`src/rtl/jtag_pkg.sv`:
```
// Shared JTAG definitions: TAP state encoding, next-state function and IR constants.
// The state encoding is also used by the JTAG master.
package jtag_pkg;

  typedef enum logic [3:0] {
    EXIT2_DR         = 4'h0,
    EXIT1_DR         = 4'h1,
    SHIFT_DR         = 4'h2,
    PAUSE_DR         = 4'h3,
    SELECT_IR        = 4'h4,
    UPDATE_DR        = 4'h5,
    CAPTURE_DR       = 4'h6,
    SELECT_DR        = 4'h7,
    EXIT2_IR         = 4'h8,
    EXIT1_IR         = 4'h9,
    SHIFT_IR         = 4'hA,
    PAUSE_IR         = 4'hB,
    RUN_TEST_IDLE    = 4'hC,
    UPDATE_IR        = 4'hD,
    CAPTURE_IR       = 4'hE,
    TEST_LOGIC_RESET = 4'hF
  } tap_state_t;

  localparam logic [1:0] IR_CAPTURE = 2'b01;
  localparam logic [9:0] IR_BYPASS  = 10'h3FF;

  function automatic tap_state_t tap_next(input tap_state_t s, input logic tms);
    case (s)
      TEST_LOGIC_RESET: tap_next = tms ? TEST_LOGIC_RESET : RUN_TEST_IDLE;
      RUN_TEST_IDLE:    tap_next = tms ? SELECT_DR        : RUN_TEST_IDLE;
      SELECT_DR:        tap_next = tms ? SELECT_IR        : CAPTURE_DR;
      CAPTURE_DR:       tap_next = tms ? EXIT1_DR         : SHIFT_DR;
      SHIFT_DR:         tap_next = tms ? EXIT1_DR         : SHIFT_DR;
      EXIT1_DR:         tap_next = tms ? UPDATE_DR        : PAUSE_DR;
      PAUSE_DR:         tap_next = tms ? EXIT2_DR         : PAUSE_DR;
      EXIT2_DR:         tap_next = tms ? UPDATE_DR        : SHIFT_DR;
      UPDATE_DR:        tap_next = tms ? SELECT_DR        : RUN_TEST_IDLE;
      SELECT_IR:        tap_next = tms ? TEST_LOGIC_RESET : CAPTURE_IR;
      CAPTURE_IR:       tap_next = tms ? EXIT1_IR         : SHIFT_IR;
      SHIFT_IR:         tap_next = tms ? EXIT1_IR         : SHIFT_IR;
      EXIT1_IR:         tap_next = tms ? UPDATE_IR        : PAUSE_IR;
      PAUSE_IR:         tap_next = tms ? EXIT2_IR         : PAUSE_IR;
      EXIT2_IR:         tap_next = tms ? UPDATE_IR        : SHIFT_IR;
      UPDATE_IR:        tap_next = tms ? SELECT_DR        : RUN_TEST_IDLE;
      default:          tap_next = TEST_LOGIC_RESET;
    endcase
  endfunction

endpackage

```
`src/rtl/jtag_tap_target_if.sv`:
```
// Data FIFO link of the TAP target: TX FIFO read side and RX FIFO write side.
// slave = TAP target, master = FIFO pair.
interface jtag_tap_target_if #(
  parameter int DATA_FIFO = 8
);
  logic [DATA_FIFO-1:0] rdata_data;
  logic                 rd_data;
  logic                 empty_data;
  logic [DATA_FIFO-1:0] wdata_data;
  logic                 wr_data;
  logic                 full_data;

  modport slave (
    input  rdata_data, empty_data, full_data,
    output rd_data, wdata_data, wr_data
  );

  modport master (
    output rdata_data, empty_data, full_data,
    input  rd_data, wdata_data, wr_data
  );
endinterface

```
`src/rtl/jtag_sync.sv`:
```
// Brings tck/tms/tdi into the clk domain; tck also yields 1-clk rise/fall pulses.
module jtag_sync #(
  parameter int SYNC_STAGES = 2
) (
  input  logic clk,
  input  logic rst,
  input  logic tck,
  input  logic tms,
  input  logic tdi,
  output logic tck_rise,
  output logic tck_fall,
  output logic tms_s,
  output logic tdi_s
);

  logic [SYNC_STAGES-1:0] tck_sr;
  logic [SYNC_STAGES-1:0] tms_sr;
  logic [SYNC_STAGES-1:0] tdi_sr;
  logic                   tck_q;

  always_ff @(posedge clk or posedge rst) begin
    if (rst) begin
      tck_sr <= '0;
      tms_sr <= '0;
      tdi_sr <= '0;
      tck_q  <= 1'b0;
    end else begin
      tck_sr <= {tck_sr[SYNC_STAGES-2:0], tck};
      tms_sr <= {tms_sr[SYNC_STAGES-2:0], tms};
      tdi_sr <= {tdi_sr[SYNC_STAGES-2:0], tdi};
      tck_q  <= tck_sr[SYNC_STAGES-1];
    end
  end

  assign tck_rise = tck_sr[SYNC_STAGES-1] & ~tck_q;
  assign tck_fall = ~tck_sr[SYNC_STAGES-1] & tck_q;
  assign tms_s    = tms_sr[SYNC_STAGES-1];
  assign tdi_s    = tdi_sr[SYNC_STAGES-1];

endmodule

```
`src/rtl/jtag_tap_target.sv`:
```
// Target-side JTAG TAP running on clk: oversampled tck, 1149.1 FSM, IR/DR shift, tdo.
// DR words come from the TX FIFO at Capture-DR and go to the RX FIFO at Update-DR.
//
// state            | meaning
// TEST_LOGIC_RESET | idle after reset, IR forced to BYPASS
// RUN_TEST_IDLE    | idle between scans
// SELECT_DR/IR     | choosing DR or IR path
// CAPTURE_DR       | leaving: load dr_shift from TX FIFO (or clear byp)
// SHIFT_DR         | leaving: shift tdi into dr_shift/byp
// EXIT1/2, PAUSE   | hold shift contents
// UPDATE_DR        | entering: push dr_shift to RX FIFO
// CAPTURE_IR       | leaving: load 2'b01 pattern
// SHIFT_IR         | leaving: shift tdi into ir_shift
// UPDATE_IR        | entering: ir_value <= ir_shift
module jtag_tap_target
  import jtag_pkg::*;
#(
  parameter int DATA_INSTRUCTION = 10,
  parameter int DATA_FIFO        = 8,
  parameter int SYNC_STAGES      = 2
) (
  input  logic                        clk,
  input  logic                        rst,
  input  logic                        tck,
  input  logic                        tms,
  input  logic                        tdi,
  output logic                        tdo,
  output logic [DATA_INSTRUCTION-1:0] ir_value,
  output logic                        ir_update,
  output tap_state_t                  tap_state,
  jtag_tap_target_if.slave            fifo,
  output logic                        overflow
);

  logic tck_rise;
  logic tck_fall;
  logic tms_s;
  logic tdi_s;

  tap_state_t                  state;
  tap_state_t                  state_nxt;
  logic [DATA_INSTRUCTION-1:0] ir_shift;
  logic [DATA_FIFO-1:0]        dr_shift;
  logic                        byp;
  logic                        bypass;

  jtag_sync #(.SYNC_STAGES(SYNC_STAGES)) u_sync (
    .clk      (clk),
    .rst      (rst),
    .tck      (tck),
    .tms      (tms),
    .tdi      (tdi),
    .tck_rise (tck_rise),
    .tck_fall (tck_fall),
    .tms_s    (tms_s),
    .tdi_s    (tdi_s)
  );

  assign bypass    = &ir_value;
  assign state_nxt = tap_next(state, tms_s);
  assign tap_state = state;

  always_ff @(posedge clk or posedge rst) begin
    if (rst) begin
      state           <= TEST_LOGIC_RESET;
      ir_shift        <= '0;
      ir_value        <= '1;
      ir_update       <= 1'b0;
      dr_shift        <= '0;
      byp             <= 1'b0;
      tdo             <= 1'b0;
      overflow        <= 1'b0;
      fifo.rd_data    <= 1'b0;
      fifo.wr_data    <= 1'b0;
      fifo.wdata_data <= '0;
    end else begin
      ir_update    <= 1'b0;
      fifo.rd_data <= 1'b0;
      fifo.wr_data <= 1'b0;

      if (tck_rise) begin
        state <= state_nxt;

        // actions belong to the state being left
        case (state)
          CAPTURE_IR: ir_shift <= DATA_INSTRUCTION'(IR_CAPTURE);
          SHIFT_IR:   ir_shift <= {tdi_s, ir_shift[DATA_INSTRUCTION-1:1]};
          CAPTURE_DR: begin
            if (bypass) begin
              byp <= 1'b0;
            end else begin
              dr_shift     <= fifo.empty_data ? '0 : fifo.rdata_data;
              fifo.rd_data <= ~fifo.empty_data;
            end
          end
          SHIFT_DR: begin
            if (bypass) byp <= tdi_s;
            else        dr_shift <= {tdi_s, dr_shift[DATA_FIFO-1:1]};
          end
          default: ;
        endcase

        if (state_nxt == UPDATE_IR) begin
          ir_value  <= ir_shift;
          ir_update <= 1'b1;
        end

        if (state_nxt == UPDATE_DR && !bypass) begin
          fifo.wdata_data <= dr_shift;
          if (fifo.full_data) overflow     <= 1'b1;
          else                fifo.wr_data <= 1'b1;
        end

        if (state_nxt == TEST_LOGIC_RESET) begin
          ir_value <= '1;
          overflow <= 1'b0;
        end
      end

      if (tck_fall) begin
        if (state == SHIFT_IR)      tdo <= ir_shift[0];
        else if (state == SHIFT_DR) tdo <= bypass ? byp : dr_shift[0];
      end
    end
  end

endmodule
```
`src/flat_wrapper.sv`:
```
// flat-port wrapper written by rule: the top's interface ports become plain ports
module jtag_tap_target_flat import jtag_pkg::*;
#(
  parameter int DATA_INSTRUCTION = 10,
  parameter int DATA_FIFO        = 8,
  parameter int SYNC_STAGES      = 2
)
  (clk, rst, tck, tms, tdi, tdo, ir_value, ir_update, tap_state, overflow, fifo_rdata_data, fifo_empty_data, fifo_full_data, fifo_rd_data, fifo_wdata_data, fifo_wr_data);
  jtag_tap_target_if #(.DATA_FIFO(DATA_FIFO)) fifo_i ();
  input  logic clk;
  input  logic rst;
  input  logic tck;
  input  logic tms;
  input  logic tdi;
  output logic tdo;
  output logic [DATA_INSTRUCTION-1:0] ir_value;
  output logic ir_update;
  output tap_state_t tap_state;
  output logic overflow;
  input wire logic [$bits(fifo_i.rdata_data)-1:0] fifo_rdata_data;
  input wire logic [$bits(fifo_i.empty_data)-1:0] fifo_empty_data;
  input wire logic [$bits(fifo_i.full_data)-1:0] fifo_full_data;
  output wire logic [$bits(fifo_i.rd_data)-1:0] fifo_rd_data;
  output wire logic [$bits(fifo_i.wdata_data)-1:0] fifo_wdata_data;
  output wire logic [$bits(fifo_i.wr_data)-1:0] fifo_wr_data;
  assign fifo_i.rdata_data = fifo_rdata_data;
  assign fifo_i.empty_data = fifo_empty_data;
  assign fifo_i.full_data = fifo_full_data;
  assign fifo_rd_data = fifo_i.rd_data;
  assign fifo_wdata_data = fifo_i.wdata_data;
  assign fifo_wr_data = fifo_i.wr_data;
  jtag_tap_target #(.DATA_INSTRUCTION(DATA_INSTRUCTION), .DATA_FIFO(DATA_FIFO), .SYNC_STAGES(SYNC_STAGES)) u_core (.clk(clk), .rst(rst), .tck(tck), .tms(tms), .tdi(tdi), .tdo(tdo), .ir_value(ir_value), .ir_update(ir_update), .tap_state(tap_state), .fifo(fifo_i), .overflow(overflow));
endmodule
```
`config.mk`:
```
export PLATFORM = ihp-sg13g2
export DESIGN_NAME = jtag_tap_target_flat
export DESIGN_NICKNAME = d
export VERILOG_FILES = /design/src/rtl/jtag_pkg.sv /design/src/rtl/jtag_tap_target_if.sv /design/src/rtl/jtag_sync.sv /design/src/rtl/jtag_tap_target.sv /design/src/flat_wrapper.sv
export SDC_FILE = /design/constraint.sdc
export NUM_CORES = 1
export LEC_CHECK = 0
export BUFFER_PORTS_ARGS = -buffer_cell sg13g2_buf_2
export CORE_MARGIN = 17
export CORE_UTILIZATION = 60
export DETAILED_ROUTE_END_ITERATION = 8
export PLACE_DENSITY = 0.92
export SYNTH_ARGS = -nofsm -noshare
export SYNTH_HDL_FRONTEND = slang
export SYNTH_SLANG_ARGS = --single-unit
```
`constraint.sdc`:
```
create_clock -name clk -period 2.65 [get_ports clk]
set_input_delay 0.1325 -clock clk [delete_from_list [all_inputs] [get_ports clk]]
set_output_delay 0.1325 -clock clk [all_outputs]
set_load 0.005 [all_outputs]
```
`ihp-sg13g2_excerpts/config.mk`:
```
# Excerpt of ihp-sg13g2/config.mk
# The design's config.mk overrides what is set with ?=.
export DONT_USE_CELLS += \
sg13g2_lgcp_1 \
sg13g2_sighold \
sg13g2_slgcp_1 \
sg13g2_dfrbp_2
export IO_PLACER_V ?= Metal2
export IO_PLACER_H ?= Metal3
export CORE_MARGIN ?= 17.5
export PLACE_DENSITY ?= 0.65
export MIN_ROUTING_LAYER    ?= Metal2
export MAX_ROUTING_LAYER    ?= Metal5
```
`ihp-sg13g2_excerpts/tech.lef`:
```
# Excerpt of ihp-sg13g2/lef/sg13g2_tech.lef
LAYER Metal2
  TYPE ROUTING ;
  DIRECTION VERTICAL ;
  PITCH 0.48 ;
  WIDTH 0.20 ;
END Metal2
LAYER Metal3
  TYPE ROUTING ;
  DIRECTION HORIZONTAL ;
  PITCH 0.42 ;
  WIDTH 0.20 ;
END Metal3
LAYER Metal4
  TYPE ROUTING ;
  DIRECTION VERTICAL ;
  PITCH 0.48 ;
  WIDTH 0.20 ;
END Metal4
LAYER Metal5
  TYPE ROUTING ;
  DIRECTION HORIZONTAL ;
  PITCH 0.42 ;
  WIDTH 0.20 ;
END Metal5
# Excerpt of ihp-sg13g2/lef/sg13g2_stdcell.lef
SITE CoreSite
  CLASS CORE ;
  SIZE 0.48 BY 3.78 ;
END CoreSite
```
`ihp-sg13g2_excerpts/setRC.tcl`:
```
# Excerpt of ihp-sg13g2/setRC.tcl
# Resistance in kohm and capacitance in pF, per um of wire. Final timing uses extracted values instead.
set_layer_rc -layer Metal2 -resistance 2.53519E-03 -capacitance 1.69121E-04
set_layer_rc -layer Metal3 -resistance 1.54329E-03 -capacitance 1.82832E-04
set_layer_rc -layer Metal4 -resistance 6.31424E-04 -capacitance 1.66454E-04
set_layer_rc -layer Metal5 -resistance 6.84051E-04 -capacitance 8.57431E-05
set_wire_rc -signal -resistance 2.07259E-03 -capacitance 1.73072E-04
set_wire_rc -clock -resistance 2.48603E-03 -capacitance 1.44812E-04
```
`ihp-sg13g2_excerpts/cells.lib`:
```
/* Parts of the Liberty data used for synthesis and timing (excerpt, values as in the source).
   Cells: for some kinds of gate, the type with the most instances after synthesis (run 1). Some
   cells of the worst setup path after layout (run 1) are included. Some of that path's arcs have
   their delay table, with only the index points near the path's slews and loads. Of an arc's
   conditions, only those that set its delay on the path are kept. Further tables are examples, with
   their first few index points only. Everything else is left out. */
/* ihp-sg13g2/lib/sg13g2_stdcell_typ_1p20V_25C.lib */
library (sg13g2_stdcell_typ_1p20V_25C) {
  delay_model : table_lookup;
  capacitive_load_unit (1,pf);
  leakage_power_unit : "1pW";
  time_unit : "1ns";
  voltage_unit : "1V";
  nom_temperature : 25;
  nom_voltage : 1.2;
  operating_conditions (sg13g2_stdcell_typ_1p20V_25C) {
    process : 1;
    temperature : 25;
    voltage : 1.2;
  }
  lu_table_template (TIMING_DELAY_7x7ds1) {
    variable_1 : input_net_transition;
    variable_2 : total_output_net_capacitance;
  }
  power_lut_template (passive_POWER_7x1ds1) {
    variable_1 : input_transition_time;
  }
  cell (sg13g2_dfrbpq_1) {
    area : 48.9888;
    cell_leakage_power : 510.516;
    pin (Q) {
      direction : "output";
      function : "IQ";
      max_capacitance : 0.3;
      timing () {
        related_pin : "CLK";
        timing_sense : non_unate;
        timing_type : rising_edge;
        cell_rise (TIMING_DELAY_7x7ds1) {
          index_1 ("0.0186, 0.0966");
          index_2 ("0.001, 0.0234");
          values ( \
            "0.156312, 0.221556", \
            "0.193883, 0.259702" \
          );
        }
      }
    }
    pin (CLK) {
      direction : "input";
      capacitance : 0.00276968;
      rise_capacitance : 0.00296935;
      fall_capacitance : 0.00253673;
      internal_power () {
        rise_power (passive_POWER_7x1ds1) {
          index_1 ("0.0186, 0.0966");
          values ( \
            "0.0110468, 0.0106605" \
          );
        }
      }
    }
    pin (D) {
      direction : "input";
      capacitance : 0.00141962;
      rise_capacitance : 0.00140953;
      fall_capacitance : 0.00142972;
    }
    pin (RESET_B) {
      direction : "input";
      capacitance : 0.00508666;
      rise_capacitance : 0.00509659;
      fall_capacitance : 0.00507838;
    }
    ff (IQ,IQN) {
      clear : "RESET_B'";
      clocked_on : "CLK";
      next_state : "D";
    }
  }
  cell (sg13g2_inv_1) {
    area : 5.4432;
    cell_leakage_power : 63.0032;
    pin (Y) {
      direction : "output";
      function : "!(A)";
      max_capacitance : 0.3;
    }
    pin (A) {
      direction : "input";
      capacitance : 0.00286745;
      rise_capacitance : 0.0029192;
      fall_capacitance : 0.00281571;
    }
  }
  cell (sg13g2_mux2_1) {
    area : 18.144;
    cell_leakage_power : 246.339;
    pin (X) {
      direction : "output";
      function : "(!S*A0)+(S*A1)";
      max_capacitance : 0.3;
    }
    pin (A0) {
      direction : "input";
      capacitance : 0.00278055;
      rise_capacitance : 0.00282301;
      fall_capacitance : 0.00273808;
    }
    pin (A1) {
      direction : "input";
      capacitance : 0.00288461;
      rise_capacitance : 0.0029269;
      fall_capacitance : 0.00284232;
    }
    pin (S) {
      direction : "input";
      capacitance : 0.00505031;
      rise_capacitance : 0.00509659;
      fall_capacitance : 0.00500403;
    }
  }
  cell (sg13g2_nand3_1) {
    area : 9.072;
    pin (Y) {
      direction : "output";
      function : "!(A*B*C)";
      max_capacitance : 0.3;
      timing () {
        related_pin : "B";
        timing_sense : negative_unate;
        timing_type : combinational;
        cell_fall (TIMING_DELAY_7x7ds1) {
          index_1 ("0.0966, 0.174");
          index_2 ("0.001, 0.0234");
          values ( \
            "0.0793009, 0.223065", \
            "0.0964369, 0.254611" \
          );
        }
      }
    }
    pin (A) {
      direction : "input";
      capacitance : 0.00287977;
      rise_capacitance : 0.00291574;
      fall_capacitance : 0.0028438;
    }
    pin (B) {
      direction : "input";
      capacitance : 0.00300949;
      rise_capacitance : 0.00311491;
      fall_capacitance : 0.00290407;
    }
    pin (C) {
      direction : "input";
      capacitance : 0.00297917;
      rise_capacitance : 0.00310025;
      fall_capacitance : 0.00285809;
    }
  }
  cell (sg13g2_nor4_1) {
    area : 10.8864;
    pin (Y) {
      direction : "output";
      function : "!(A+B+C+D)";
      max_capacitance : 0.3;
      timing () {
        related_pin : "D";
        timing_sense : negative_unate;
        timing_type : combinational;
        cell_rise (TIMING_DELAY_7x7ds1) {
          index_1 ("0.0966, 0.174, 0.3294");
          index_2 ("0.001, 0.0234, 0.039");
          values ( \
            "0.0957404, 0.36616, 0.550425", \
            "0.114737, 0.393262, 0.577371", \
            "0.142229, 0.450934, 0.636209" \
          );
        }
      }
    }
    pin (A) {
      direction : "input";
      capacitance : 0.00298675;
      rise_capacitance : 0.0029524;
      fall_capacitance : 0.00302109;
    }
    pin (B) {
      direction : "input";
      capacitance : 0.003003;
      rise_capacitance : 0.00299387;
      fall_capacitance : 0.00301212;
    }
    pin (C) {
      direction : "input";
      capacitance : 0.00297233;
      rise_capacitance : 0.00298617;
      fall_capacitance : 0.00295848;
    }
    pin (D) {
      direction : "input";
      capacitance : 0.00283259;
      rise_capacitance : 0.00292446;
      fall_capacitance : 0.00274073;
    }
  }
  cell (sg13g2_o21ai_1) {
    area : 9.072;
    pin (Y) {
      direction : "output";
      function : "!((A1+A2)*B1)";
      max_capacitance : 0.3;
      timing () {
        related_pin : "B1";
        timing_sense : negative_unate;
        timing_type : combinational;
        when : "(!A1 * A2)";
        cell_rise (TIMING_DELAY_7x7ds1) {
          index_1 ("0.0186, 0.0966");
          index_2 ("0.001, 0.0234, 0.039");
          values ( \
            "0.0262113, 0.103863, 0.156151", \
            "0.049992, 0.147256, 0.200681" \
          );
        }
      }
    }
    pin (A1) {
      direction : "input";
      capacitance : 0.00337155;
      rise_capacitance : 0.00346418;
      fall_capacitance : 0.00327892;
    }
    pin (A2) {
      direction : "input";
      capacitance : 0.0033406;
      rise_capacitance : 0.00352754;
      fall_capacitance : 0.00315366;
    }
    pin (B1) {
      direction : "input";
      capacitance : 0.00320963;
      rise_capacitance : 0.00329962;
      fall_capacitance : 0.00311964;
    }
  }
}
```
# Word-level counts from Yosys, hierarchy flattened
# Index checks and enable logic that the tools add are counted.
[word_totals]
regBits = 53
in_bits = 15
output_inout_bits = 27
elab_cells = 99
[op_classes]
eq_ne = 22
mux = 37
n_bitwise = 5
reduce_logical = 20
[ops]
columns = ["cell", "n"]
rows = [
  ["case mux 4 bit (12 select lines)", 1],
  ["equality test 4 bit, second input constant", 10],
  ["2-to-1 mux 8 bit", 3],
  ["equality test 4 x 3 -> 1 bit, second input constant", 5],
  ["2-to-1 mux 10 bit", 2],
  ["case mux 10 bit (2 select lines)", 1],
  ["2-to-1 mux 1 bit", 17],
  ["case mux 8 bit (2 select lines)", 1],
  ["2-to-1 mux 2 bit", 6],
  ["2-to-1 mux 3 bit", 4],
  ["nonzero test 2 bit", 6],
  ["AND reduction 10 bit", 1],
  ["equality test 4 x 2 -> 1 bit, second input constant", 2],
  ["AND reduction 2 bit", 4],
  ["AND reduction 4 bit", 2],
  ["equality test 4 x 1 -> 1 bit, second input constant", 1],
  ["zero test 4 bit", 1],
  ["2-to-1 mux 4 bit", 1],
  ["!= test 2 x 1 -> 1 bit, second input constant", 2],
  ["!= test 2 bit, second input constant", 2],
  ["OR reduction 2 bit", 2],
  ["NOT 1 bit", 3],
  ["AND reduction 3 bit", 1],
  ["OR reduction 3 bit", 1],
  ["4 further kinds", 5],
]

# Logic depth before layout (Yosys ltp)
# Gate-level depths: netlist (run 1).
[depth]
ltp_word = 7
ltp_mapped = 6
depth_no_buf = 4

# Modules after synthesis
# A second synthesis (run 1) with hierarchy kept.
[hier_totals]
hier_cells = 219
hier_area_um2 = 4274.7
[modules_own_cells]
columns = ["mod", "instances", "cells_per_inst", "area_per_inst_um2", "seq_area_each_um2"]
rows = [
  ["jtag_tap_target", 1, 209, 3908.2, 2253.5],
  ["jtag_sync", 1, 10, 366.5, 342.9],
]

# Worst setup path after synthesis (run 1)
# Ideal clock, no wire load.
[synth_timing]
path_kind = "reg-to-reg"
from = "register u_core.ir_value[5]"
to = "register u_core.dr_shift[0]"
setup_time_ps = 122
t_arrival_ps = 946
required_ps = 2528
slack_ps = 1582
stages_incl_launch_ff = 6
path_buffers = 1
period_less_slack_ps = 1068
path_cell_list = "dfrbpq_1 or4_1 or4_1 nand4_1 buf_8 mux2_1"
[synth_between]
elab_chain_len = 3
word_cells_on_any_way = 4
classes_between = "eq/ne (2); reduce/logical (2)"
[synth_rtl]
columns = ["item", "line_no", "source"]
rows = [
  ["from (decl)", "jtag_tap_target.sv:28", "output logic [DATA_INSTRUCTION-1:0] ir_value,"],
  ["from (signal assigned)", "jtag_tap_target.sv:104", "ir_value <= ir_shift;"],
  ["AND reduction 10 bit (*)", "jtag_tap_target.sv:59", "assign bypass = &ir_value;"],
  ["!= test 2 bit (no line)", "n/a", ""],
  ["AND reduction 4 bit (no line) (*)", "n/a", ""],
  ["to (signal assigned)", "jtag_tap_target.sv:92", "dr_shift <= fifo.empty_data ? '0 : fifo.rdata_data;"],
  ["to (signal assigned)", "jtag_tap_target.sv:98", "else dr_shift <= {tdi_s, dr_shift[DATA_FIFO-1:1]};"],
  ["to (decl)", "jtag_tap_target.sv:43", "logic [DATA_FIFO-1:0] dr_shift;"],
]
# Every way passes the cells marked *; elsewhere a longest branch is shown, timed or not.
# A chain may end at the register's enable or synchronous reset.

# Final worst setup path (run 1)
[layout_timing]
from = "register u_core.u_sync.tck_sr[1]"
to = "register u_core.ir_shift[4]"
[layout_between]
elab_chain_len = 2
[layout_rtl]
columns = ["item", "line_no", "source"]
rows = [
  ["from (decl)", "jtag_sync.sv:16", "logic [SYNC_STAGES-1:0] tck_sr;"],
  ["from (signal assigned)", "jtag_sync.sv:28", "tck_sr <= {tck_sr[SYNC_STAGES-2:0], tck};"],
  ["AND 1 bit", "jtag_sync.sv:35", "assign tck_rise = tck_sr[SYNC_STAGES-1] & ~tck_q;"],
  ["AND reduction 2 bit (no line)", "n/a", ""],
  ["to (signal assigned)", "jtag_tap_target.sv:86", "CAPTURE_IR: ir_shift <= DATA_INSTRUCTION'(IR_CAPTURE);"],
  ["to (signal assigned)", "jtag_tap_target.sv:87", "SHIFT_IR: ir_shift <= {tdi_s, ir_shift[DATA_INSTRUCTION-1:1]};"],
  ["to (decl)", "jtag_tap_target.sv:42", "logic [DATA_INSTRUCTION-1:0] ir_shift;"],
]
# No other way between the ends.

# Use of the excerpt's cells after synthesis (run 1)
[synth_cell_usage]
columns = ["lib_cell", "n", "total_area_um2"]
rows = [
  ["dfrbpq_1", 53, 2596.4],
  ["inv_1", 27, 147.0],
  ["mux2_1", 25, 453.6],
  ["o21ai_1", 16, 145.2],
  ["nand3_1", 10, 90.7],
  ["nor4_1", 2, 21.8],
  ["types not in the excerpt (19)", 91, 914.4],
  ["total", 224, 4369.0],
]

# Cell delays on the worst setup path of the routed design (run 1)
# With extracted wires. A load is pins plus wire; the timer also models wire resistance, so a delay can differ from the table's value at that load.
[layout_path_start]
path_kind = "reg-to-reg"
launch_clk_at_ns = 0.2290
[layout_arcs]
columns = ["lib_cell", "pins", "edges", "wire_delay_in_ns", "input_transition_ns", "load_cap_pF", "arc_delay_ns"]
rows = [
  ["dfrbpq_1", "CLK->Q", "rise->rise", 0.0000, 0.0469, 0.0214, 0.2293],
  ["nand2b_1", "B->Y", "rise->fall", 0.0002, 0.0938, 0.0323, 0.2035],
  ["nor4_1", "D->Y", "fall->rise", 0.0002, 0.1935, 0.0334, 0.5183],
  ["buf_1", "A->X", "rise->rise", 0.0005, 0.5949, 0.0342, 0.2721],
  ["nand3_1", "B->Y", "rise->fall", 0.0002, 0.1480, 0.0054, 0.1209],
  ["o21ai_1", "B1->Y", "fall->rise", 0.0001, 0.0808, 0.0038, 0.0569],
]
[layout_capture]
t_arrival_ns = 1.6312
required_ns = 2.7516
slack_ns = 1.1204

==> results of run 1 <==
-- per-layer routing --
metal	routed length, um	vias up	share of wire	track usage
Metal5	0	-	0	0
Metal4	424	0	0.059	0.00100
Metal3	3000	65	0.42	0.106
Metal2	3720	816	0.52	0.204
Metal1	-	929	-	-
-- flip-flops by register name, indices dropped and copies added (netlist names) --
register                count
u_core.dr_shift             8
u_core.ir_value            10
u_core.byp                  1
u_core.tap_state            4
u_core.ir_update            1
u_core.ir_shift            10
u_core.fifo.rd_data         1
u_core.u_sync.tck_q         1
u_core.fifo.wdata_data      8
u_core.tdo                  1
u_core.u_sync.tms_sr        2
u_core.u_sync.tdi_sr        2
u_core.overflow             1
u_core.fifo.wr_data         1
u_core.u_sync.tck_sr        2
-- path summary, 6_finish.rpt --
check	cells after the start	startpoint	to
max	5	u_core.u_sync.tck_sr[1]	u_core.ir_shift[4]
min	2	fifo_full_data	u_core.fifo.wr_data
max reg2reg	5	u_core.u_sync.tck_sr[1]	u_core.ir_shift[4]
min reg2reg	0	u_core.u_sync.tck_sr[0]	u_core.u_sync.tck_sr[1]
max in group asynchronous	5	rst	u_core.u_sync.tck_sr[1]
min in group asynchronous	2	rst	u_core.dr_shift[6]
-- worst max-delay path, cell delays in order (launching register included) --
cell and delay, ns:
dfrbpq_1 0.23, nand2b_1 0.20, nor4_1 0.52, buf_1 0.27, nand3_1 0.12, o21ai_1 0.06
-- placed cells by master, fill, tap and decap left out, types with 3 or more instances in the layout --
| master | netlist | routed |
|---|---|---|
| dfrbpq_1 | 53 | 53 |
| buf_2 | 3 | 41 |
| inv_1 | 27 | 30 |
| mux2_1 | 25 | 25 |
| buf_1 | 6 | 20 |
| nor2_1 | 17 | 17 |
| o21ai_1 | 16 | 16 |
| nor2b_1 | 11 | 11 |
| nand3_1 | 10 | 10 |
| a21o_1 | 10 | 10 |
| a21oi_1 | 9 | 9 |
| buf_4 | 0 | 9 |
| nor3_1 | 7 | 7 |
| nand2b_1 | 4 | 4 |
| or4_1 | 4 | 4 |
| nand3b_1 | 3 | 3 |
| nand2_1 | 3 | 3 |
| or3_1 | 3 | 3 |
| dlygate4sd3_1 | 0 | 3 |
-- kinds of logic after synthesis --
| group | count (synthesis) | share of synthesized area |
|---|---|---|
| AOI/OAI and AO/OA | 38 | 0.0893 |
| and+or+nand+nor | 70 | 0.152 |
| muxes | 25 | 0.104 |
| DFF | 53 | 0.594 |
| buffers and inverters | 38 | 0.0606 |
-- stage by stage --
stage	cell area, um2	total power, mW	util
floorplan	4370	1.74	-
global placement	4770	1.90	0.675
detailed placement	4770	1.93	0.675
CTS	4960	2.22	0.703
global route	4960	2.31	0.703
finish	4960	2.20	0.703
-- final cells by class --
class | count | area share
sequential | 53 | 0.523
multi-input combinational | 133 | 0.304
timing repair buffer | 64 | 0.114
inverter | 27 | 0.0296
clock buffer | 9 | 0.0263
clock inverter | 3 | 0.00329
-- power breakdown --
group          switching [mW]  internal [mW]
Clock                   0.161          0.129
Sequential              0.105           1.35
Combinational           0.224          0.236
Total                   0.489           1.71
==> impl_metrics.yaml, run 1 <==
status:
  outcome: "complete, no violations"
sta:
  finalSetupViolCount: 0
  final_max_slew_viol_count: 0
  hold_viol: 0
  final.setup.tns_ns: 0
  maxSlewHeadroom: 0.763
  timing.hold.ws_ns: 0.0266
  worst_pin_slew_ns: 0.595
  setup_ws_ns: 1.12
  skew_ns: 0.00402
  rsz0062_at_grt: "no"
  fmax_mhz: 654
  drv_fanout: 0
  fin_crit_sh: 0.577
  final.min_clock_period_ns: 1.53
power_and_ir_drop:
  power.density_mw_per_mm2: 443
  peakVddDrop_uv: 4610
  leakage_nw: 161
grt:
  grtUsageTotal: 0.0747
  grt-ovfl-total: 0
  grt_max_degree: 9
  grt_pass1_wl_mm: 11.7
  grt_pass1_vias: 1838
  antenna_found_initial: 0
floorplanning:
  initial_utilization: 0.618
  n_tap_cell: 0
  die_x_um: 119
  fp-row-count: 22
  coreArea_mm2: 0.00707
  boundaryPins: 42
  dieHeight_um: 119
  die-area_mm2: 0.0142
drt:
  drt-initial-drc-count: 145
  wl_mm: 7.15
  viasPerCell: 6.26
  ant_nets: 0
  drc_errors: 0
  dr.pass1.iters: 4
  vias: 1810
  wl_per_cell_um: 24.7
critical_path:
  critPathKind: "flip-flop to flip-flop"
  setup.worst_path.start_class: "flip-flop"
  cp-end-kind: "flip-flop"
  crit_arrival_ns: 1.63
  crit_path_max_fanout: 8
  critPathRequiredTime_ns: 2.75
  r2r_slack_ns: 1.12
placement:
  dpl_worst_slack_ns: 1.16
  gp_congestion: 0.485
  io_buffer_count: 41
  placed_cells: 274
  place_hpwl_mm: 5.64
final_layout:
  stdcell_count: 289
  nets: 303
  seq_area_mm2: 0.00260
  multi_input_area_mm2: 0.00151
  antennaDiodeCount: 0
  fillers: 318
  layout-drive-gt1-share: 0.180
  areaGrowthSynthToFinish_pct: 13.6
logic_synthesis:
  synthTopCellsByArea: "dfrbpq_1 (59%), mux2_1 (10%), inv_1 (3.4%)"
  synth_common_cells: "dfrbpq_1 (53), inv_1 (27), mux2_1 (25)"
  synth.largest_area_cell: "dfrbpq_1"
  ys_seq_area_frac: 0.594
  ys_ff_latch: 53
  synth_most_common_cell: "dfrbpq_1"
  yosysUniqueCellTypes: 25
  syn_nets: 239
  synthCells: 224
  yosysWarnings: 1
  synth_top_area_share: 0.594
  synth_ff_type: "dfrbpq_1"
  avgSynthCellArea_um2: 19.5
  syn_area_mm2: 0.00437
job:
  drv_cap: 0
clock_tree:
  cts_tree: "built"
  cts_setup_buffers: 0
  clock-sinks: 53
  cts_buffers: 9
  htreeDepth: 3
  cts_buffer_depth: 2
  clk_pin_slew_ns: 0.05
  post_cts_resized: 0
  clk_latency_ns: 0.23
  postCtsHoldBufs: 3
  cts-root-buf: "buf_4"
min_path:
  hold_path.class: "primary input to flip-flop"
Note: power is estimated with default switching activity, not from simulation.
==> run 2, diff against run 1 <==
--- a/config.mk
+++ b/config.mk
@@ -6,10 +6,11 @@
 export NUM_CORES = 1
 export LEC_CHECK = 0
 export BUFFER_PORTS_ARGS = -buffer_cell sg13g2_buf_2
+export CORE_ASPECT_RATIO = 0.5
 export CORE_MARGIN = 17
-export CORE_UTILIZATION = 60
+export CORE_UTILIZATION = 50
 export DETAILED_ROUTE_END_ITERATION = 8
-export PLACE_DENSITY = 0.92
+export PLACE_DENSITY = 0.82
 export SYNTH_ARGS = -nofsm -noshare
 export SYNTH_HDL_FRONTEND = slang
 export SYNTH_SLANG_ARGS = --single-unit
==> constraint.sdc (replaced) <==
create_clock -name clk -period 1.3 [get_ports clk]
set_input_delay 0.065 -clock clk [delete_from_list [all_inputs] [get_ports clk]]
set_output_delay 0.065 -clock clk [all_outputs]
set_load 0.005 [all_outputs]
==> impl_metrics.yaml, run 2 (synthesized netlist as in run 1, its figures left out) <==
clock_tree:
  cts_setup_buffers: 0
  clk_latency_ns: 0.23
  cts-root-buf: "buf_4"
  cts_buffer_depth: 2
  post_cts_resized: 0
  cts_tree: "built"
  cts_buffers: 9
  htreeDepth: 3
  clock-sinks: 53
  clk_pin_slew_ns: 0.05
floorplanning:
  coreArea_mm2: 0.00795
  boundaryPins: 42
  die_x_um: 166
  fp-row-count: 16
  dieHeight_um: 100
  n_tap_cell: 0
  die-area_mm2: 0.0166
  initial_utilization: 0.549
job:
  drv_cap: 0
critical_path:
  cp-end-kind: "flip-flop"
  setup.worst_path.start_class: "flip-flop"
  crit_arrival_ns: 1.35
  critPathRequiredTime_ns: 1.42
  reg2regPathDepth: 5
  crit_path_max_fanout: 8
  critPathKind: "flip-flop to flip-flop"
final_layout:
  seq_area_mm2: 0.00260
  fin_area_mm2: 0.00507
  antennaDiodeCount: 0
  layout-drive-gt1-share: 0.191
  nets: 313
  fillers: 398
  multi_input_area_mm2: 0.00151
  reg_top3: "u_core.ir_shift: 10 flops, u_core.ir_value: 10 flops"
  final_common_cell: "dfrbpq_1"
  areaGrowthSynthToFinish_pct: 16.1
  layout_common_cells: "dfrbpq_1 (53), buf_2 (43), inv_1 (30), mux2_1 (25), buf_1 (24)"
drt:
  drc_errors: 0
  ant_nets: 0
  vias: 1765
  drt-initial-drc-count: 99
  wl_per_cell_um: 23.9
  dr.pass1.iters: 4
  viasPerCell: 5.90
  wl_mm: 7.14
sta:
  finalSetupViolCount: 0
  rsz0062_at_grt: "no"
  timing.hold.ws_ns: 0.118
  setup_ws_ns: 0.0721
  fmax_mhz: 814
  maxSlewHeadroom: 0.908
  skew_ns: 0.00400
  final.setup.tns_ns: 0
  final.min_clock_period_ns: 1.23
  fin_crit_sh: 0.945
  hold_viol: 0
  final_max_slew_viol_count: 0
  worst_pin_slew_ns: 0.231
  drv_fanout: 0
grt:
  grt_use_metal2: 0.180
  antenna_found_initial: 0
  gr-usage-metal4: 0
  grt_max_degree: 9
  grtUsageTotal: 0.0624
  grt_pass1_wl_mm: 11.7
  grt.busiest_layer: "Metal2"
  gr-usage-metal3: 0.0855
  grt-ovfl-total: 0
  grt_pass1_vias: 1775
placement:
  place_hpwl_mm: 5.64
  dpl_worst_slack_ns: 0.0765
  gp_congestion: 0.474
  dpl_cell_area_mm2: 0.00486
  io_buffer_count: 41
min_path:
  hold_path.class: "primary input to async pin"
power_and_ir_drop:
  power.density_mw_per_mm2: 890
  leakage_nw: 209
  peakVddDrop_uv: 7210
status:
  outcome: "complete, no violations"
-- run 2: cell count changes in the layout (fill, tap and decap cells not counted) --
| cell | previous run | this run |
|---|---|---|
| buf_2 | 41 | 43 |
| buf_4 | 9 | 12 |
| buf_1 | 20 | 24 |
| dlygate4sd3_1 | 3 | 4 |
-- run 2: path summary, 6_finish.rpt --
check                                   startpoint                       to  slack [ns]
setup / recovery                u_core.ir_value[9]       u_core.dr_shift[6]        0.07
hold reg to reg            u_core.u_sync.tdi_sr[0]  u_core.u_sync.tdi_sr[1]        0.20
setup reg to reg                u_core.ir_value[9]       u_core.dr_shift[6]        0.07
hold / removal                                 rst       u_core.dr_shift[3]        0.12
max in group asynchronous                      rst       u_core.ir_shift[6]        0.76
min in group clk                   fifo_empty_data      u_core.fifo.rd_data        0.15
-- run 2: power breakdown --
| group | total, mW | internal (mW) | switching (mW) |
|---|---|---|---|
| Combinational | 0.959 | 0.501 | 0.458 |
| Clock | 0.589 | 0.262 | 0.327 |
| Sequential | 2.97 | 2.74 | 0.222 |
| Total | 4.51 | 3.51 | 1.01 |
-- run 2: metrics by stage --
stage                     cells  total power, mW   util
after floorplan             224             3.54      -
after global placement      283             3.90  0.611
after detailed placement    283             3.96  0.611
after CTS                   299             4.55  0.638
after global routing        299             4.74  0.638
final                       299             4.51  0.638
-- run 2: cell type report --
class | instances | share of cell area
clock inverter | 3 | 0.00322
multi-input combinational | 133 | 0.297
clock buffer | 9 | 0.0258
sequential | 53 | 0.512
timing repair buffer | 74 | 0.133
inverter | 27 | 0.0290
-- run 2: timing repair --
item | in CTS | in global routing
endpoints found under the hold margin | 4 | 0
setup endpoints to repair | 0 | 4
hold buffers | 4 | 0
-- run 2: worst max-delay path, cell delays in order, from the launching register on --
cell and delay [ns]:
dfrbpq_1 0.20, or4_1 0.22, or4_1 0.27, nand4_1 0.11
buf_4 0.15, mux2_1 0.16
-- run 2: layer usage --
| layer | wire [um] | share of wire |
|---|---|---|
| Metal5 | 0 | 0 |
| Metal4 | 202 | 0.028 |
| Metal3 | 2910 | 0.41 |
| Metal2 | 4020 | 0.56 |
==> run 3, diff against run 2 <==
--- a/config.mk
+++ b/config.mk
@@ -6,11 +6,11 @@
 export NUM_CORES = 1
 export LEC_CHECK = 0
 export BUFFER_PORTS_ARGS = -buffer_cell sg13g2_buf_2
-export CORE_ASPECT_RATIO = 0.5
 export CORE_MARGIN = 17
-export CORE_UTILIZATION = 50
+export CORE_UTILIZATION = 57
+export CTS_BUF_LIST = sg13g2_buf_8
 export DETAILED_ROUTE_END_ITERATION = 8
-export PLACE_DENSITY = 0.82
+export PLACE_DENSITY = 0.88
 export SYNTH_ARGS = -nofsm -noshare
 export SYNTH_HDL_FRONTEND = slang
 export SYNTH_SLANG_ARGS = --single-unit
==> constraint.sdc (replaced) <==
create_clock -name clk -period 1.36 [get_ports clk]
set_input_delay 0.068 -clock clk [delete_from_list [all_inputs] [get_ports clk]]
set_output_delay 0.068 -clock clk [all_outputs]
set_load 0.005 [all_outputs]
==> impl_metrics.yaml, run 3 (synthesized netlist as in run 1, its figures left out) <==
status:
  outcome: "complete, no violations"
placement:
  placed_cells: 279
  gp_congestion: 0.473
  dpl_cell_area_mm2: 0.00482
  place_hpwl_mm: 5.62
  io_buffer_count: 41
critical_path:
  reg2regPathDepth: 5
  cp_slowest_cell: "or4_1"
  startpoint: "u_core.ir_value[6]"
  cp_num_buf_inv: 1
  cp-end-kind: "flip-flop"
  r2r_slack_ns: 0.11
  crit_arrival_ns: 1.31
  crit_path_max_fanout: 8
  critPathKind: "flip-flop to flip-flop"
  cp.depth: 5
  endpoint: "u_core.dr_shift[2]"
  setup.worst_path.start_class: "flip-flop"
  crit_top_cell: "or4_1"
  r2r-start: "u_core.ir_value[6]"
  cp_slowest_stage_delay_ns: 0.28
  path_delay_family: "simple AND/OR/NAND/NOR gates"
  critPathRequiredTime_ns: 1.41
  timing.rr.end: "u_core.dr_shift[2]"
  cp_cell_sequence: "or4_1 > or4_1 > nand4_1 > buf_2 > mux2_1"
floorplanning:
  dieHeight_um: 122
  die-area_mm2: 0.0148
  fp-row-count: 22
  initial_utilization: 0.605
  boundaryPins: 42
  n_tap_cell: 0
  die_x_um: 122
  coreArea_mm2: 0.00722
clock_tree:
  clock-sinks: 53
  cts_tree: "built"
  clk_pin_slew_ns: 0.03
  cts_buffer_depth: 2
  cts-root-buf: "buf_8"
  htreeDepth: 3
  clk_latency_ns: 0.17
  cts_setup_buffers: 0
  cts_buffers: 9
drt:
  dr.pass1.iters: 4
  drc_errors: 0
  vias: 1722
  wl_mm: 7.07
  drt-initial-drc-count: 51
  ant_nets: 0
  viasPerCell: 5.86
  wl_per_cell_um: 24.1
final_layout:
  nets: 308
  areaGrowthSynthToFinish_pct: 16.7
  layout-drive-gt1-share: 0.201
  antennaDiodeCount: 0
  fillers: 342
  layout_common_cells: "dfrbpq_1 (53), buf_2 (47), inv_1 (30), mux2_1 (25), buf_1 (18)"
  final_common_cell: "dfrbpq_1"
  stdcell_count: 294
  reg_top3: "u_core.ir_shift: 10 flops, u_core.ir_value: 10 flops"
  fin_area_mm2: 0.00510
sta:
  final_max_slew_viol_count: 0
  skew_ns: 0.00415
  fin_crit_sh: 0.919
  final.min_clock_period_ns: 1.25
  worst_pin_slew_ns: 0.245
  rsz0062_at_grt: "no"
  fmax_mhz: 800
  final.setup.tns_ns: 0
  maxSlewHeadroom: 0.902
  finalSetupViolCount: 0
  drv_fanout: 0
  hold_viol: 0
grt:
  grt-ovfl-total: 0
  grt_pass1_wl_mm: 11.4
  antenna_found_initial: 0
  grt_max_degree: 9
  grt_pass1_vias: 1807
  grtUsageTotal: 0.0693
job:
  drv_cap: 0
power_and_ir_drop:
  total_power_mw: 4.59
  switching_share: 0.217
  p_int_mw: 3.60
  switching_power_mw: 0.997
  p_comb_frac: 0.192
  power.density_mw_per_mm2: 900
  peakVddDrop_uv: 8630
  seqPwrFrac: 0.624
  leakage_nw: 163
  pwr-share-clk: 0.184
min_path:
  hold_path.class: "primary input to flip-flop"
-- run 3: cell count changes in the layout (fill, tap and decap cells not counted), sizes merged --
cell / before / now
buf: 79 / 75
dlygate4sd3: 4 / 3
-- run 3: worst min-delay path by stage --
stage | cells past startpoint | end | startpoint
detailed placement | 1 | u_core.u_sync.tdi_sr[0] | tdi
finish | 2 | u_core.fifo.wr_data | fifo_full_data
CTS | 2 | u_core.fifo.wr_data | fifo_full_data
global route | 2 | u_core.fifo.wr_data | fifo_full_data
global placement | 1 | u_core.u_sync.tdi_sr[0] | tdi
floorplan | 0 | u_core.u_sync.tck_sr[0] | tck
-- run 3: area by class of cell --
type	instances	area (um2)	area share
clock inverters	3	16.3	0.00320
clock buffers	9	212	0.0416
multi-input cells	133	1510	0.296
repair buffers	69	621	0.122
inverters	27	147	0.0288
flip-flops and latches	53	2600	0.509
-- run 3: per-layer routing --
layer	global-route usage	vias to the layer above	routed length, um
Metal5	0	-	0
Metal3	0.106	34	3040
Metal1	-	943	-
Metal4	0.00129	0	197
Metal2	0.179	745	3840
-- run 3: power by group through the flow --
stage | clock network, mW | registers, mW | logic, mW
2_1_floorplan | 0 | 2.78 | 0.603
3_3_place_gp | 0 | 2.85 | 0.864
3_5_place_dp | 0 | 2.88 | 0.885
4_1_cts | 0.861 | 2.86 | 0.893
5_1_grt | 0.919 | 2.90 | 0.984
6_report | 0.844 | 2.87 | 0.883
-- run 3: worst register-to-register path: stages, from the launching register on --
cell and delay, ns:
dfrbpq_1 0.19, or4_1 0.21, or4_1 0.28, nand4_1 0.10, buf_2 0.16, mux2_1 0.19
-- run 3: repair_timing --
item                      in CTS  in global routing
hold buffers                   3                  0
gates resized for setup        0                  0
hold endpoints to repair       3                  0
-- run 3: stage by stage --
step | util | hold slack, ns | setup WS [ns]
finish | 0.706 | 0.0212 | 0.110
global route | 0.706 | 0.0189 | 0.0238
CTS | 0.706 | 0.0170 | 0.112
detailed placement | 0.668 | 0.159 | 0.123
global placement | 0.668 | 0.159 | 0.173
floorplan | - | 0.100 | 0.156
